**config.mk**
```make
export PLATFORM = asap7
export DESIGN_NAME = wb_arbiter
export DESIGN_NICKNAME = d
export VERILOG_FILES = /design/src/rtl/cpu_pkg.sv /design/src/rtl/wb_fifo.sv /design/src/rtl/wb_arbiter.sv
export SDC_FILE = /design/constraint.sdc
export NUM_CORES = 1
export LEC_CHECK = 0
export BUFFER_PORTS_ARGS = -buffer_cell BUFx2_ASAP7_75t_R
export CAP_MARGIN = 20
export CELL_PAD_IN_SITES_DETAIL_PLACEMENT = 0
export CELL_PAD_IN_SITES_GLOBAL_PLACEMENT = 1
export CORE_MARGIN = 1.2
export CORE_UTILIZATION = 47
export CORNER = TC
export CTS_CLUSTER_DIAMETER = 8
export DETAILED_ROUTE_END_ITERATION = 7
export HOLD_SLACK_MARGIN = 10.0
export PLACE_DENSITY_LB_ADDON = 0.3
export SLEW_MARGIN = 20
export SYNTH_ARGS = -nofsm -noshare
export SYNTH_HDL_FRONTEND = slang
export SYNTH_SLANG_ARGS = --single-unit
```
**constraint.sdc**
```tcl
# times in ps, capacitances in fF
create_clock -name clk -period 420 [get_ports clk]
set_clock_uncertainty 15 [all_clocks]
set_input_delay 84 -clock clk [delete_from_list [all_inputs] [get_ports clk]]
set_output_delay 84 -clock clk [all_outputs]
set_load 3 [all_outputs]
```
**src/rtl/cpu_pkg.sv**
```systemverilog
// Shared CPU types: data width, register address width and the writeback
// request payload used by both the pipeline and long-latency paths.
package cpu_pkg;

    localparam int XLEN       = 32;
    localparam int REG_ADDR_W = 5;

    typedef struct packed {
        logic [REG_ADDR_W-1:0] rd;
        logic [XLEN-1:0]       wd;
    } wb_req_t;

endpackage

```
**src/rtl/wb_fifo.sv**
```systemverilog
// Small power-of-two FIFO of writeback requests with a combinational
// destination-register lookup over the live entries.
module wb_fifo
    import cpu_pkg::*;
#(
    parameter int DEPTH = 4
) (
    input  logic                  clk,
    input  logic                  reset,
    input  logic                  push,
    input  wb_req_t               push_data,
    input  logic                  pop,
    output wb_req_t               head,
    output logic                  full,
    output logic                  empty,
    output logic [$clog2(DEPTH):0] count,
    input  logic [REG_ADDR_W-1:0] match_addr1,
    input  logic [REG_ADDR_W-1:0] match_addr2,
    output logic                  match1,
    output logic                  match2
);

    localparam int              PTR_W    = $clog2(DEPTH);
    localparam logic [PTR_W:0]  FULL_CNT = (PTR_W + 1)'(DEPTH);

    wb_req_t          mem [DEPTH];
    logic [PTR_W-1:0] head_ptr;
    logic [PTR_W-1:0] tail_ptr;
    logic [DEPTH-1:0] live;

    // NOTE: sequential state uses non-blocking assignments so every register
    // samples the pre-edge values, independent of statement order.
    always_ff @(posedge clk) begin
        if (reset) begin
            head_ptr <= '0;
            tail_ptr <= '0;
            count    <= '0;
        end else begin
            if (push) tail_ptr <= tail_ptr + 1'b1;
            if (pop)  head_ptr <= head_ptr + 1'b1;
            case ({push, pop})
                2'b10:   count <= count + 1'b1;
                2'b01:   count <= count - 1'b1;
                default: ;
            endcase
        end
    end

    // NOTE: storage is not reset; count/pointers alone decide which entries
    // are live, so stale data is never observed and the array maps to RAM.
    always_ff @(posedge clk) begin
        if (push) mem[tail_ptr] <= push_data;
    end

    assign head  = mem[head_ptr];
    assign full  = (count == FULL_CNT);
    assign empty = (count == '0);

    // NOTE: every always_comb output gets a default before any conditional
    // update, so no path can hold a previous value and infer a latch.
    always_comb begin
        live = '0;
        for (int i = 0; i < DEPTH; i++) begin
            live[i] = ({1'b0, PTR_W'(i) - head_ptr} < count);
        end
    end

    always_comb begin
        match1 = 1'b0;
        match2 = 1'b0;
        for (int i = 0; i < DEPTH; i++) begin
            if (live[i] && (mem[i].rd == match_addr1)) match1 = 1'b1;
            if (live[i] && (mem[i].rd == match_addr2)) match2 = 1'b1;
        end
    end

endmodule

```
**src/rtl/wb_arbiter.sv**
```systemverilog
// Register-file write-port arbiter: pipeline writeback first, buffered
// long-latency results second, zero-latency bypass when idle.
module wb_arbiter #(
    parameter int XLEN       = cpu_pkg::XLEN,
    parameter int DEPTH      = 4,
    parameter int STARVE_MAX = 8
) (
    input  logic                           clk,
    input  logic                           reset,
    input  logic                           pipe_we,
    input  logic [cpu_pkg::REG_ADDR_W-1:0] pipe_rd,
    input  logic [XLEN-1:0]                pipe_wd,
    input  logic                           ll_valid,
    output logic                           ll_ready,
    input  logic [cpu_pkg::REG_ADDR_W-1:0] ll_rd,
    input  logic [XLEN-1:0]                ll_wd,
    output logic                           pipe_stall,
    output logic                           regwrite,
    output logic [cpu_pkg::REG_ADDR_W-1:0] waddr,
    output logic [XLEN-1:0]                wdata,
    input  logic [cpu_pkg::REG_ADDR_W-1:0] chk_raddr1,
    input  logic [cpu_pkg::REG_ADDR_W-1:0] chk_raddr2,
    output logic                           chk_busy1,
    output logic                           chk_busy2
);

    import cpu_pkg::*;

    localparam int                PTR_W     = $clog2(DEPTH);
    localparam logic [PTR_W:0]    DEPTH_CNT = (PTR_W + 1)'(DEPTH);
    localparam int                CNT_W     = $clog2(STARVE_MAX + 1);
    localparam logic [CNT_W-1:0]  STARVE_LIM = CNT_W'(STARVE_MAX);

    wb_req_t          ll_req;
    wb_req_t          fifo_head;
    logic             fifo_push;
    logic             fifo_pop;
    logic             fifo_full;
    logic             fifo_empty;
    logic [PTR_W:0]   fifo_count;
    logic             match1;
    logic             match2;

    logic             pipe_eff;
    logic             ll_eff;
    logic [CNT_W-1:0] starve_cnt;
    logic [CNT_W-1:0] starve_next;
    logic             stall_next;

    assign ll_req   = '{rd: ll_rd, wd: ll_wd};
    assign ll_ready = !reset && !fifo_full;
    assign pipe_eff = pipe_we && (pipe_rd != '0);
    assign ll_eff   = ll_valid && ll_ready && (ll_rd != '0);

    wb_fifo #(
        .DEPTH(DEPTH)
    ) u_fifo (
        .clk        (clk),
        .reset      (reset),
        .push       (fifo_push),
        .push_data  (ll_req),
        .pop        (fifo_pop),
        .head       (fifo_head),
        .full       (fifo_full),
        .empty      (fifo_empty),
        .count      (fifo_count),
        .match_addr1(chk_raddr1),
        .match_addr2(chk_raddr2),
        .match1     (match1),
        .match2     (match2)
    );

    // A bypassed LL result is consumed by the write port and never enqueued.
    always_comb begin
        regwrite  = 1'b0;
        waddr     = '0;
        wdata     = '0;
        fifo_push = 1'b0;
        fifo_pop  = 1'b0;
        if (!reset) begin
            if (pipe_eff) begin
                regwrite  = 1'b1;
                waddr     = pipe_rd;
                wdata     = pipe_wd;
                fifo_push = ll_eff;
            end else if (!fifo_empty) begin
                regwrite  = 1'b1;
                waddr     = fifo_head.rd;
                wdata     = fifo_head.wd;
                fifo_pop  = 1'b1;
                fifo_push = ll_eff;
            end else if (ll_eff) begin
                regwrite  = 1'b1;
                waddr     = ll_rd;
                wdata     = ll_wd;
            end
        end
    end

    // Counts consecutive cycles a buffered result is locked out by the pipe.
    always_comb begin
        starve_next = starve_cnt;
        stall_next  = pipe_stall;
        if (fifo_empty || fifo_pop) begin
            starve_next = '0;
        end else if (pipe_eff && (starve_cnt != STARVE_LIM)) begin
            starve_next = starve_cnt + 1'b1;
        end
        if (fifo_pop) begin
            stall_next = 1'b0;
        end else if (starve_next == STARVE_LIM) begin
            stall_next = 1'b1;
        end
    end

    always_ff @(posedge clk) begin
        if (reset) begin
            starve_cnt <= '0;
            pipe_stall <= 1'b0;
        end else begin
            starve_cnt <= starve_next;
            pipe_stall <= stall_next;
        end
    end

    assign chk_busy1 = !reset && (chk_raddr1 != '0) && match1;
    assign chk_busy2 = !reset && (chk_raddr2 != '0) && match2;

    a_no_write_while_stalled: assert property (
        @(posedge clk) disable iff (reset) !(pipe_we && pipe_stall));

    a_count_in_range: assert property (
        @(posedge clk) disable iff (reset) (fifo_count <= DEPTH_CNT));

endmodule

```
# Word-level counts from Yosys, hierarchy flattened

Memories as Yosys holds them, arrays and structs flattened. A register that Yosys moved wholly into a read port is not among the register bits.
Cells that the tools add are included.

Memory bits (writable): 148
Input bits: 88
Memories kept: 1
Output and inout bits: 42
Flip-flop bits (word level): 12
Word-level logic and storage cells: 92

Reduce and logical (&&, ||, !) cells: 27
Equal/unequal tests: 13
Magnitude comparators: 4
Add/subtract/negate cells: 9
Mux-type cells: 33

Memory list:

| memory     | words | bits a word | rd ports | clocked after memory_dff | write ports | line          | source |
|---|---|---|---|---|---|---|---|
| u_fifo.mem | 4     | 37          | 5        | 1                        | 1           | wb_fifo.sv:26 | `wb_req_t mem [DEPTH];` |

Operator list:

| kind                | count |
|---|---|
| $mux 32             | 4 |
| $eq 5x5->1          | 8 |
| $mux 1              | 20 |
| $mux 5              | 4 |
| $reduce_bool 5->1   | 4 |
| $logic_and 1x1->1   | 17 |
| $lt 2x3->1          | 4 |
| $mux 4              | 2 |
| $pmux 3 s2          | 1 |
| $add 2x1->2 const B | 2 |
| $add 4x1->4 const B | 1 |
| $eq 4x4->1 const B  | 1 |
| $mux 2              | 2 |
| $ne 4x4->1 const B  | 1 |
| $sub 1x2->2 const A | 2 |
| $sub 2x2->2 const A | 2 |
| $add 3x1->3 const B | 1 |
| $eq 3x3->1 const B  | 1 |
| $logic_not 3->1     | 1 |
| $sub 3x1->3 const B | 1 |
| $eq 2x1->1 const B  | 1 |
| $eq 2x2->1 const B  | 1 |
| $logic_not 1->1     | 2 |
| $reduce_bool 2->1   | 1 |
| 2 further kinds     | 2 |

# Longest topological paths before layout

Gate-level depths: netlist of the first run.

Depth in word-level cells: 10
Depth in mapped cells: 8
Gate-level depth less buffers: 6

# Cells and area by module

From an unflattened synthesis of the first run, not the netlist that was laid out.

Cell total of the unflattened synthesis: 1025
Area total of the unflattened synthesis: 130.374 um2

By module, submodules not included:

| module     | area each (um2) | cells each | instances | seq. area each (um2) |
|---|---|---|---|---|
| wb_fifo    | 114.249         | 880        | 1         | 45.781 |
| wb_arbiter | 16.125          | 145        | 1         | 1.458 |

# Least setup slack after synthesis of the first run

OpenSTA, ideal clock, no wires.

Kind: input to output
From: in ll_rd[4] (netlist bit)
To: out waddr[0] (netlist bit)
Arrival time: 292.1 ps
Buffers on the path: 1
Cell stages on the path: 6
Path slack: 28.9 ps
Required time: 321.0 ps
Path through: OR5x1 -> AND2x4 -> AND3x4 -> BUFx6f -> AO221x1 -> OA211x2

Cells in the longest elaborated chain, start to end: 6

RTL lines:

| item               | line             | source |
|---|---|---|
| start: declaration | wb_arbiter.sv:15 | `input logic [cpu_pkg::REG_ADDR_W-1:0] ll_rd,` |
| $reduce_bool 5->1  | wb_arbiter.sv:53 | `assign ll_eff = ll_valid && ll_ready && (ll_rd != '0);` |
| $logic_and 1x1->1  | wb_arbiter.sv:53 |  |
| $mux 5             | wb_arbiter.sv:92 | `end else if (ll_eff) begin` |
| $mux 5             | wb_arbiter.sv:86 | `end else if (!fifo_empty) begin` |
| $mux 5             | wb_arbiter.sv:81 | `if (pipe_eff) begin` |
| $mux 5             | wb_arbiter.sv:80 | `if (!reset) begin` |
| end: declaration   | wb_arbiter.sv:19 | `output logic [cpu_pkg::REG_ADDR_W-1:0] waddr,` |

No other way between the ends.

==> metrics, run 1 <==
Mean Syn Cell Area=0.136 um2; Worst-Skew Late Latency=85 ps; via count=9602; RePlAce Congestion=0.530; initial DRC count=212; Site Rows=61; Clock Path Buffers=2; final setup margin=-38.2 ps; Setup-failing EPs final=39; CP most frequent cell=OA211x2; top post-synthesis cells by area=DFFHQNx1 (35%), NAND2x1 (7.7%), OA211x2 (7.0%); worst reg2reg startpoint=u_fifo.count[0]; Seq pwr share=0.441; Worst-Margin Slew=87.5 ps; # Max-Cap Violations=0; r2r endpoint=u_fifo.mem[2][35]; minimum clock period=458 ps; Synth Cell Area=134 um2; switching portion of total power=0.273; combinational share of power=0.284; Worst EP required=321 ps; antenna cells=0; asr flop ratio synth=0; H-tree levels=4; Critical Path Sink Type=primary output; fin util=0.571; clock group share of total power=0.275; first-pass GRT wire length=4520 um; vias in the first global route=8671; Final HPWL DP=1880 um; Setup TNS Final=-1265 ps; GRT overflow=0; outcome=finished with violations; Area Overhead vs Synth=18.1%; GRT Total Usage=0.0964; CTS root buf=BUFx4; remaining antenna violation count=0; core region area=277 um2; clock-pin slew on the worst setup and hold paths=17 ps; post-synthesis cell type count=40; LEAKAGE=160 nW; DRT Pass-1 Iters=4; M3 Use GR=0.194; Syn Inst Count=986; share of layout cells above drive strength 1=0.536; sequential-to-total area share from yosys stat=0.353; Die Width=19.3 um; die height=19.3 um; Tcrit/Tclk final=1.09; WHS=13.6 ps; peak supply drop=2.96 mV; reg2reg setup slack=71 ps; Filler Cell Count=1423; top_reg_cell synth=DFFHQNx1; pwr/cell area=10400 nW/um2; CP endpoint=wdata[25]; arrival time worst endpoint=359 ps; grt M2 use=0.227; Startpoint Class=flip-flop; CP Max Fanout=16; remaining routing DRC violations=0; Internal Power=0.00119 W; largest net degree at the start of global routing=41; effective utilization at floorplan=0.483; FF+latch count, synth=162; Setup CP Type=flip-flop to primary output; port bufs=129; Routed WL=2980 um; relative slew slack=0.726; final slew viol count=0; worst hold-check path type=primary input to flip-flop; Psw=0.000447 W; via/cell ratio=7.54; final hold violation count=0; WL/cell=2.34 um; post-route design area=158 um2; slowest cell on the critical path=DFFHQNx2; number of buffers created by CTS=17; Reg2Reg Depth=8; IO Pins=130; die area=371 um2; Clock Sinks=162; top cell type's share of synthesized area=0.353; CP Cell Sequence=BUFx6f, INVx5, BUFx12f, OA211x2, AO21x1, AO221x1, OA211x2, BUFx3; GR Layer Usage M4=0.0270; RSZ-0062 raised after global routing=true; fin nets=1226; Max Fclk=2180 MHz; CTS tree=built; syn_nets=1074; Power, Total=0.00164 W; failing checks=setup timing; Yosys top cell by area=DFFHQNx1; Worst path max stage delay=63 ps; busiest grt layer=M2; placed cell area=143 um2; Yosys Warn Count=1
[worst max-delay path, delay by kind of cell, from the launching register on]
family / cells / cell delay [ps]
buffers and inverters: 4 / 81
AO/OA/AOI/OAI: 4 / 126
flip-flops: 1 / 63
[placed cells by master (no fill, tap or decap), types with 3 or more instances in the layout]
cell	n
OA211x2	80
BUFx4f	5
AOI21x1	4
DFFHQNx2	3
AO21x1	57
DFFHQNx1	159
BUFx24	3
BUFx3	38
INVx5	3
XOR2x2	22
AO221x2	7
AND3x4	5
OR5x1	10
BUFx2	104
AO221x1	30
OAI21x1	41
OR2x2	38
INVx3	3
NOR2x1	38
XNOR2x2	21
AO21x2	61
AND2x2	7
INVx1	49
OA21x2	80
BUFx10	19
BUFx12f	9
NOR2x2	38
AND3x1	9
NAND2x1	115
BUFx6f	54
AND5x1	4
OR3x1	9
[layout make-up]
class | count | area, um2 | area share
multi-input cells | 695 | 76.4 | 0.484
flip-flops and latches | 162 | 47.3 | 0.300
repair buffers | 210 | 22.2 | 0.140
clock buffers | 25 | 5.26 | 0.0333
well taps | 122 | 3.56 | 0.0225
inverters | 52 | 2.48 | 0.0157
clock inverters | 7 | 0.656 | 0.00416
[power by group through the flow]
stage | clock network (W) | registers [W] | logic [W]
after floorplan | 0 | 0.000729 | 0.000379
after global placement | 0 | 0.000738 | 0.000432
after detailed placement | 0 | 0.000739 | 0.000435
after CTS | 0.000455 | 0.000724 | 0.000459
after global routing | 0.000468 | 0.000730 | 0.000486
final | 0.000451 | 0.000724 | 0.000465
[what timing repair did]
| action | in CTS | in global routing |
|---|---|---|
| hold endpoints to repair | 3 | 10 |
| gates resized for setup | 99 | 29 |
| pin swaps | 6 | 7 |
| setup buffers | 14 | 0 |
| cloned | 12 | 1 |
| endpoints found under the setup margin | 39 | 39 |
| hold buffers | 3 | 8 |
[logic make-up (layout without fill, tap and decap cells)]
| family | count (synthesis) | after routing | share of synthesized area |
|---|---|---|---|
| simple gates | 279 | 283 | 0.209 |
| compound gates | 367 | 367 | 0.302 |
| xor+xnor | 43 | 43 | 0.0516 |
| flops | 162 | 162 | 0.353 |
| fa+ha+maj | 2 | 2 | 0.00196 |
| buf+inv | 133 | 294 | 0.0818 |
[registers in the layout, indices dropped and copies added, names as in the netlist, named ones only]
register and count:
u_fifo.tail_ptr 2, u_fifo.head_ptr 2, u_fifo.mem 148, pipe_stall 1, starve_cnt 4, u_fifo.count 3
[Yosys cell counts (9+ instances only)]
library cell / count
INVx1: 51
NOR2x1: 38
OR5x1: 10
OA211x2: 80
XOR2x2: 22
NAND2x1: 117
AO21x1: 57
AO221x1: 30
OR3x1: 9
OR2x2: 38
XNOR2x2: 21
DFFHQNx1: 162
AND3x1: 10
OA21x2: 80
NOR2x2: 38
OAI21x1: 41
BUFx2: 43
AO21x2: 61
BUFx6f: 10
BUFx3: 14
[worst min-delay path by stage]
stage / start / to / cells after the start
floorplan: u_fifo.mem[1][15] / u_fifo.mem[1][15] / 2
global placement: u_fifo.mem[1][29] / u_fifo.mem[1][29] / 2
detailed placement: u_fifo.mem[1][17] / u_fifo.mem[1][17] / 2
CTS: ll_wd[27] / u_fifo.mem[3][27] / 2
global route: ll_wd[15] / u_fifo.mem[3][15] / 2
finish: ll_wd[15] / u_fifo.mem[1][15] / 2
[metrics by stage]
stage / setup WS [ps] / instances
5_1_grt: -49.1 / 1273
3_3_place_gp: -18.6 / 1203
3_5_place_dp: -20.6 / 1203
2_1_floorplan: 28.9 / 986
4_1_cts: -37.6 / 1264
6_report: -38.2 / 1273
[per-layer routing]
metal  part of all wire  wire length (um)
M3                 0.48              1420
M5                0.027                81
M2                 0.41              1230
M6                    0                 0
M4                0.081               242
M7                    0                 0
No activity file was read; power rests on OpenSTA's default activity.
==> run 2: changes to the inputs <==
--- a/config.mk
+++ b/config.mk
@@ -9,7 +9,7 @@
 export CAP_MARGIN = 20
 export CELL_PAD_IN_SITES_DETAIL_PLACEMENT = 0
 export CELL_PAD_IN_SITES_GLOBAL_PLACEMENT = 1
-export CORE_MARGIN = 1.2
+export CORE_MARGIN = 1
 export CORE_UTILIZATION = 47
 export CORNER = TC
 export CTS_CLUSTER_DIAMETER = 8
==> constraint.sdc (replaced) <==
# times in ps, capacitances in fF
create_clock -name clk -period 520 [get_ports clk]
set_clock_uncertainty 15 [all_clocks]
set_input_delay 104 -clock clk [delete_from_list [all_inputs] [get_ports clk]]
set_output_delay 104 -clock clk [all_outputs]
set_load 3 [all_outputs]
==> run 2 against run 1 <==
Against the previous run: the flow now finishes without violations; cell count is 4.5% lower; combinational power is 25% lower; register-to-register slack improved by 50 ps; sequential share of layout area grew 1.9 points; routed wire length down 9.6%; largest power group unchanged.
==> metrics, run 2 (synthesis results as in run 1) <==
max reg flops=148; Filler Cell Count=1500; Routed WL=2690 um; peak supply drop=2.69 mV; WHS=19.6 ps; Setup-failing EPs final=0; M4 WL post-DR=197 um; routed length on M3=1250 um; clock group share of total power=0.298; CTS root buf=BUFx4; Startpoint Class=flip-flop; slowest cell on the critical path=DFFHQNx2; LEAKAGE=137 nW; # Max-Cap Violations=0; WHS Path Cells=2; via/cell ratio=7.58; WL/cell=2.21 um; port bufs=129; first-pass GRT wire length=4230 um; final hold violation count=0; Site Rows=62; relative slew slack=0.563; combinational share of power=0.263; GRT overflow=0; Critical Path Sink Type=primary output; Seq pwr share=0.439; Worst path max stage delay=65 ps; Clock Path Buffers=2; Worst-Skew Late Latency=85 ps; Die Width=18.9 um; DRT Pass-1 Iters=4; CP Cell Sequence=BUFx10, NAND2x1, OA211x2, AO21x1, AO221x1, OA211x2, BUFx2; CP Max Fanout=77; wire length on M2=1170 um; final slew viol count=0; largest net degree at the start of global routing=78; arrival time worst endpoint=385 ps; fin nets=1167; via count=9219; number of buffers created by CTS=17; RePlAce Congestion=0.526; die height=18.9 um; Setup CP Type=flip-flop to primary output; Levels on crit path=7; initial DRC count=183; effective utilization at floorplan=0.475; CTS tree=built; Clock Sinks=162; vias in the first global route=8401; remaining antenna violation count=0; leading cell types in the layout, fill and taps excluded=DFFHQNx1 (158), BUFx2 (130), NAND2x1 (117), OA211x2 (80), OA21x2 (80); Worst EP required=401 ps; GRT Total Usage=0.0914; antenna cells=0; Final HPWL DP=1730 um; CP most frequent cell=OA211x2; Reg2Reg Depth=7; commonest non-fill, non-tap cell in the layout=DFFHQNx1; outcome=finished clean; die area=356 um2; remaining routing DRC violations=0; Tcrit/Tclk final=0.968; Psw=0.000360 W; switching portion of total power=0.271; Internal Power=0.000967 W; worst hold-check path type=primary input to flip-flop; Buf/Inv on CP=2; Max Fclk=1990 MHz; pwr/cell area=8940 nW/um2; RSZ-0062 raised after global routing=false; Largest regs=u_fifo.mem: 148 flops, starve_cnt: 4 flops, u_fifo.count: 3 flops; minimum clock period=504 ps; IO Pins=130; clock-pin slew on the worst setup and hold paths=18 ps; Reg with most FFs=u_fifo.mem; H-tree levels=4; final setup margin=16.5 ps; Worst-Margin Slew=140 ps; CTS Hold Buffers Added=0; CP delay by family, top=compound AO/OA/AOI/OAI gates; share of layout cells above drive strength 1=0.509; Area Overhead vs Synth=11.1%; DP Worst Slack=20.4 ps; core region area=281 um2
==> run 2: changes by cell type in the layout (fill, tap and decap cells not counted), moves of 4 or more <==
cell and change:
BUFx3 -26, BUFx4f -4, AND3x4 -4, BUFx2 +26, BUFx6f -42, BUFx12f -9
==> run 2: what timing repair did <==
action | in CTS | in global routing
endpoints found under the setup margin | 37 | 37
hold endpoints to repair | 0 | 0
gates resized for setup | 3 | 2
setup buffers | 3 | 1
pin swaps | 1 | 0
==> run 2: cell type report <==
| cell class | instances | area [um2] | area share |
|---|---|---|---|
| multi-input combinational | 691 | 75.5 | 0.508 |
| timing repair buffer | 155 | 12.6 | 0.0849 |
| clock inverter | 7 | 1.40 | 0.00943 |
| clock buffer | 25 | 5.72 | 0.0385 |
| sequential | 162 | 47.3 | 0.319 |
| tap | 124 | 3.62 | 0.0243 |
| inverter | 52 | 2.36 | 0.0159 |
==> run 2: power groups by stage <==
stage               Combinational [W]  Sequential, W  Clock [W]
detailed placement           0.000347       0.000597          0
floorplan                    0.000306       0.000589          0
CTS                          0.000349       0.000584   0.000400
finish                       0.000349       0.000583   0.000396
global route                 0.000366       0.000588   0.000410
global placement             0.000346       0.000596          0
==> run 2: worst paths after layout <==
check | startpoint | slack [ps] | end
hold / removal | reset | 20 | starve_cnt[2]
hold reg to reg | u_fifo.mem[1][24] | 50 | u_fifo.mem[1][24]
setup reg to reg | u_fifo.count[0] | 121 | u_fifo.mem[0][23]
setup / recovery | flip-flop | 16 | waddr[1]
==> run 2: stage by stage <==
step	cells	power, W	instance area (um2)	setup TNS, ps	util
after floorplan	986	0.000895	134	0	-
after global placement	1180	0.000942	141	0	0.501
after detailed placement	1180	0.000943	141	0	0.501
after CTS	1215	0.00133	148	-1.23	0.528
after global routing	1216	0.00136	148	0	0.528
final	1216	0.00133	148	0	0.528
==> run 2: routing by layer <==
| metal | track usage | vias up | part of all wire |
|---|---|---|---|
| M1 | - | 3628 | - |
| M2 | 0.223 | 5085 | 0.43 |
| M3 | 0.176 | 423 | 0.46 |
| M4 | 0.0222 | 83 | 0.073 |
| M5 | 0.0254 | 0 | 0.029 |
| M6 | 0 | 0 | 0 |
| M7 | 0 | - | 0 |
==> run 3: changes to the inputs <==
--- a/config.mk
+++ b/config.mk
@@ -16,6 +16,7 @@
 export DETAILED_ROUTE_END_ITERATION = 7
 export HOLD_SLACK_MARGIN = 10.0
 export PLACE_DENSITY_LB_ADDON = 0.3
+export REMOVE_ABC_BUFFERS = 1
 export SLEW_MARGIN = 20
 export SYNTH_ARGS = -nofsm -noshare
 export SYNTH_HDL_FRONTEND = slang
==> run 3 against run 2 <==
Against the previous run: clock power is 2% higher; flip-flop and latch count stayed put; fmax is 1.0% lower; sequential power hardly changed; cell count is 0.16% higher; largest cell class unchanged; combinational power hardly changed; hold slack worse by 0.12 ps; global-route usage is 0.23 points higher; non-clock buffer count is 1 higher; core utilization is 0.25 points higher; via count is 0.93% higher; register-to-register slack hardly changed.
==> metrics, run 3 (synthesis results as in run 1) <==
outcome=finished clean; remaining antenna violation count=0; Final HPWL DP=1780 um; Critical Path Sink Type=primary output; number of buffers created by CTS=17; Setup-failing EPs final=0; wire length on M2=1200 um; worst hold-check path type=primary input to flip-flop; remaining routing DRC violations=0; Worst EP required=401 ps; LEAKAGE=137 nW; Reg with most FFs=u_fifo.mem; Max Fclk=1970 MHz; Startpoint Class=flip-flop; Setup CP Type=flip-flop to primary output; RePlAce Congestion=0.537; leading cell types in the layout, fill and taps excluded=DFFHQNx1 (159), BUFx2 (129), NAND2x1 (117), OA211x2 (80), OA21x2 (80); Power, Total=0.00134 W; CTS tree=built; CP endpoint=wdata[2]; max reg flops=148; Clock Path Buffers=2; antenna cells=0; CTS Hold Buffers Added=0; CP Max Fanout=19; Non-Filler Instances=1218; M4 WL post-DR=218 um; reg2reg setup slack=120 ps; DRT Pass-1 Iters=4; routed length on M3=1310 um; post-route design area=149 um2; CTS root buf=BUFx4; Tcrit/Tclk final=0.979; Die Width=18.9 um; crit path from=u_fifo.count[0]; peak supply drop=2.39 mV; arrival time worst endpoint=390 ps; Area Overhead vs Synth=11.6%; port bufs=129; Post-CTS Repair Setup Buffers=0; clock-pin slew on the worst setup and hold paths=18 ps; final slew viol count=0; placed cell area=141 um2; Filler Cell Count=1507; fin util=0.531; Largest regs=u_fifo.mem: 148 flops, starve_cnt: 4 flops, u_fifo.count: 3 flops; worst hold start=reset; minimum clock period=509 ps; share of layout cells above drive strength 1=0.509; GRT Total Usage=0.0938; initial DRC count=264; fin nets=1169; die height=18.9 um; # Max-Cap Violations=0; Inst Count DP=1185; largest net degree at the start of global routing=78; core region area=281 um2; Reg2Reg Depth=6; Setup TNS Final=0 ps; via/cell ratio=7.64; Clock Sinks=162; die area=356 um2; commonest non-fill, non-tap cell in the layout=DFFHQNx1; relative slew slack=0.585; effective utilization at floorplan=0.475; first-pass GRT wire length=4320 um; worst reg2reg startpoint=u_fifo.count[0]; final hold violation count=0; H-tree levels=4; via count=9305; Routed WL=2810 um; RSZ-0062 raised after global routing=false; vias in the first global route=8420; r2r endpoint=u_fifo.mem[2][3]; WL/cell=2.30 um; GRT overflow=0; pwr/cell area=8960 nW/um2; Site Rows=62; IO Pins=130; Worst-Margin Slew=133 ps; Worst-Skew Late Latency=85 ps
-- run 3: cell count changes in the layout (fill, tap and decap cells not counted), sizes merged --
cell,delta
CKINVDC,+3
BUF,-2
AND3,+1
-- run 3: how the worst min path moves through the flow --
stage	endpoint	depth (start not counted)
global placement	u_fifo.mem[1][29]	2
CTS	starve_cnt[2]	2
detailed placement	u_fifo.mem[1][22]	2
finish	starve_cnt[2]	2
global route	starve_cnt[2]	2
floorplan	u_fifo.mem[3][18]	2
-- run 3: what timing repair did --
action                                 in CTS  in global routing
cloned                                      0                  1
setup endpoints to repair                  30                 37
endpoints found under the hold margin       0                  0
resized for setup                           2                  5
-- run 3: worst max-delay path: stages (launching register included) --
cell	delay [ps]
DFFHQNx2	80
AND2x2	32
AO21x2	31
INVx4	17
AND3x4	45
AO221x2	40
OA211x2	26
BUFx2	23
-- run 3: power breakdown --
part,switching [W],internal [W]
Sequential,0.0000789,0.000503
Combinational,0.000129,0.000221
Clock,0.000173,0.000231
Total,0.000381,0.000955
-- run 3: area by class of cell --
cell class              count  area [um2]  share of cell area
flip-flops and latches    162        47.3               0.317
inverters                  52        2.38              0.0159
clock buffers              22        5.23              0.0351
repair buffers            156        12.5              0.0837
clock inverters            10        2.51              0.0168
well taps                 124        3.62              0.0242
multi-input cells         692        75.7               0.507
-- run 3: metal layers --
| layer | GRT usage | part of all wire | up-vias |
|---|---|---|---|
| M7 | 0 | 0 | - |
| M6 | 0 | 0 | 0 |
| M5 | 0.0207 | 0.024 | 0 |
| M4 | 0.0256 | 0.078 | 78 |
| M3 | 0.181 | 0.47 | 449 |
| M2 | 0.230 | 0.43 | 5144 |
| M1 | - | - | 3634 |
-- run 3: through the flow --
step                      hold slack (ps)  worst slack, ps
final                                19.5             11.2
after global routing                 15.7            0.155
after CTS                            17.6            -2.38
after detailed placement             49.7             19.8
after global placement               49.9             21.6
after floorplan                      48.6             -281
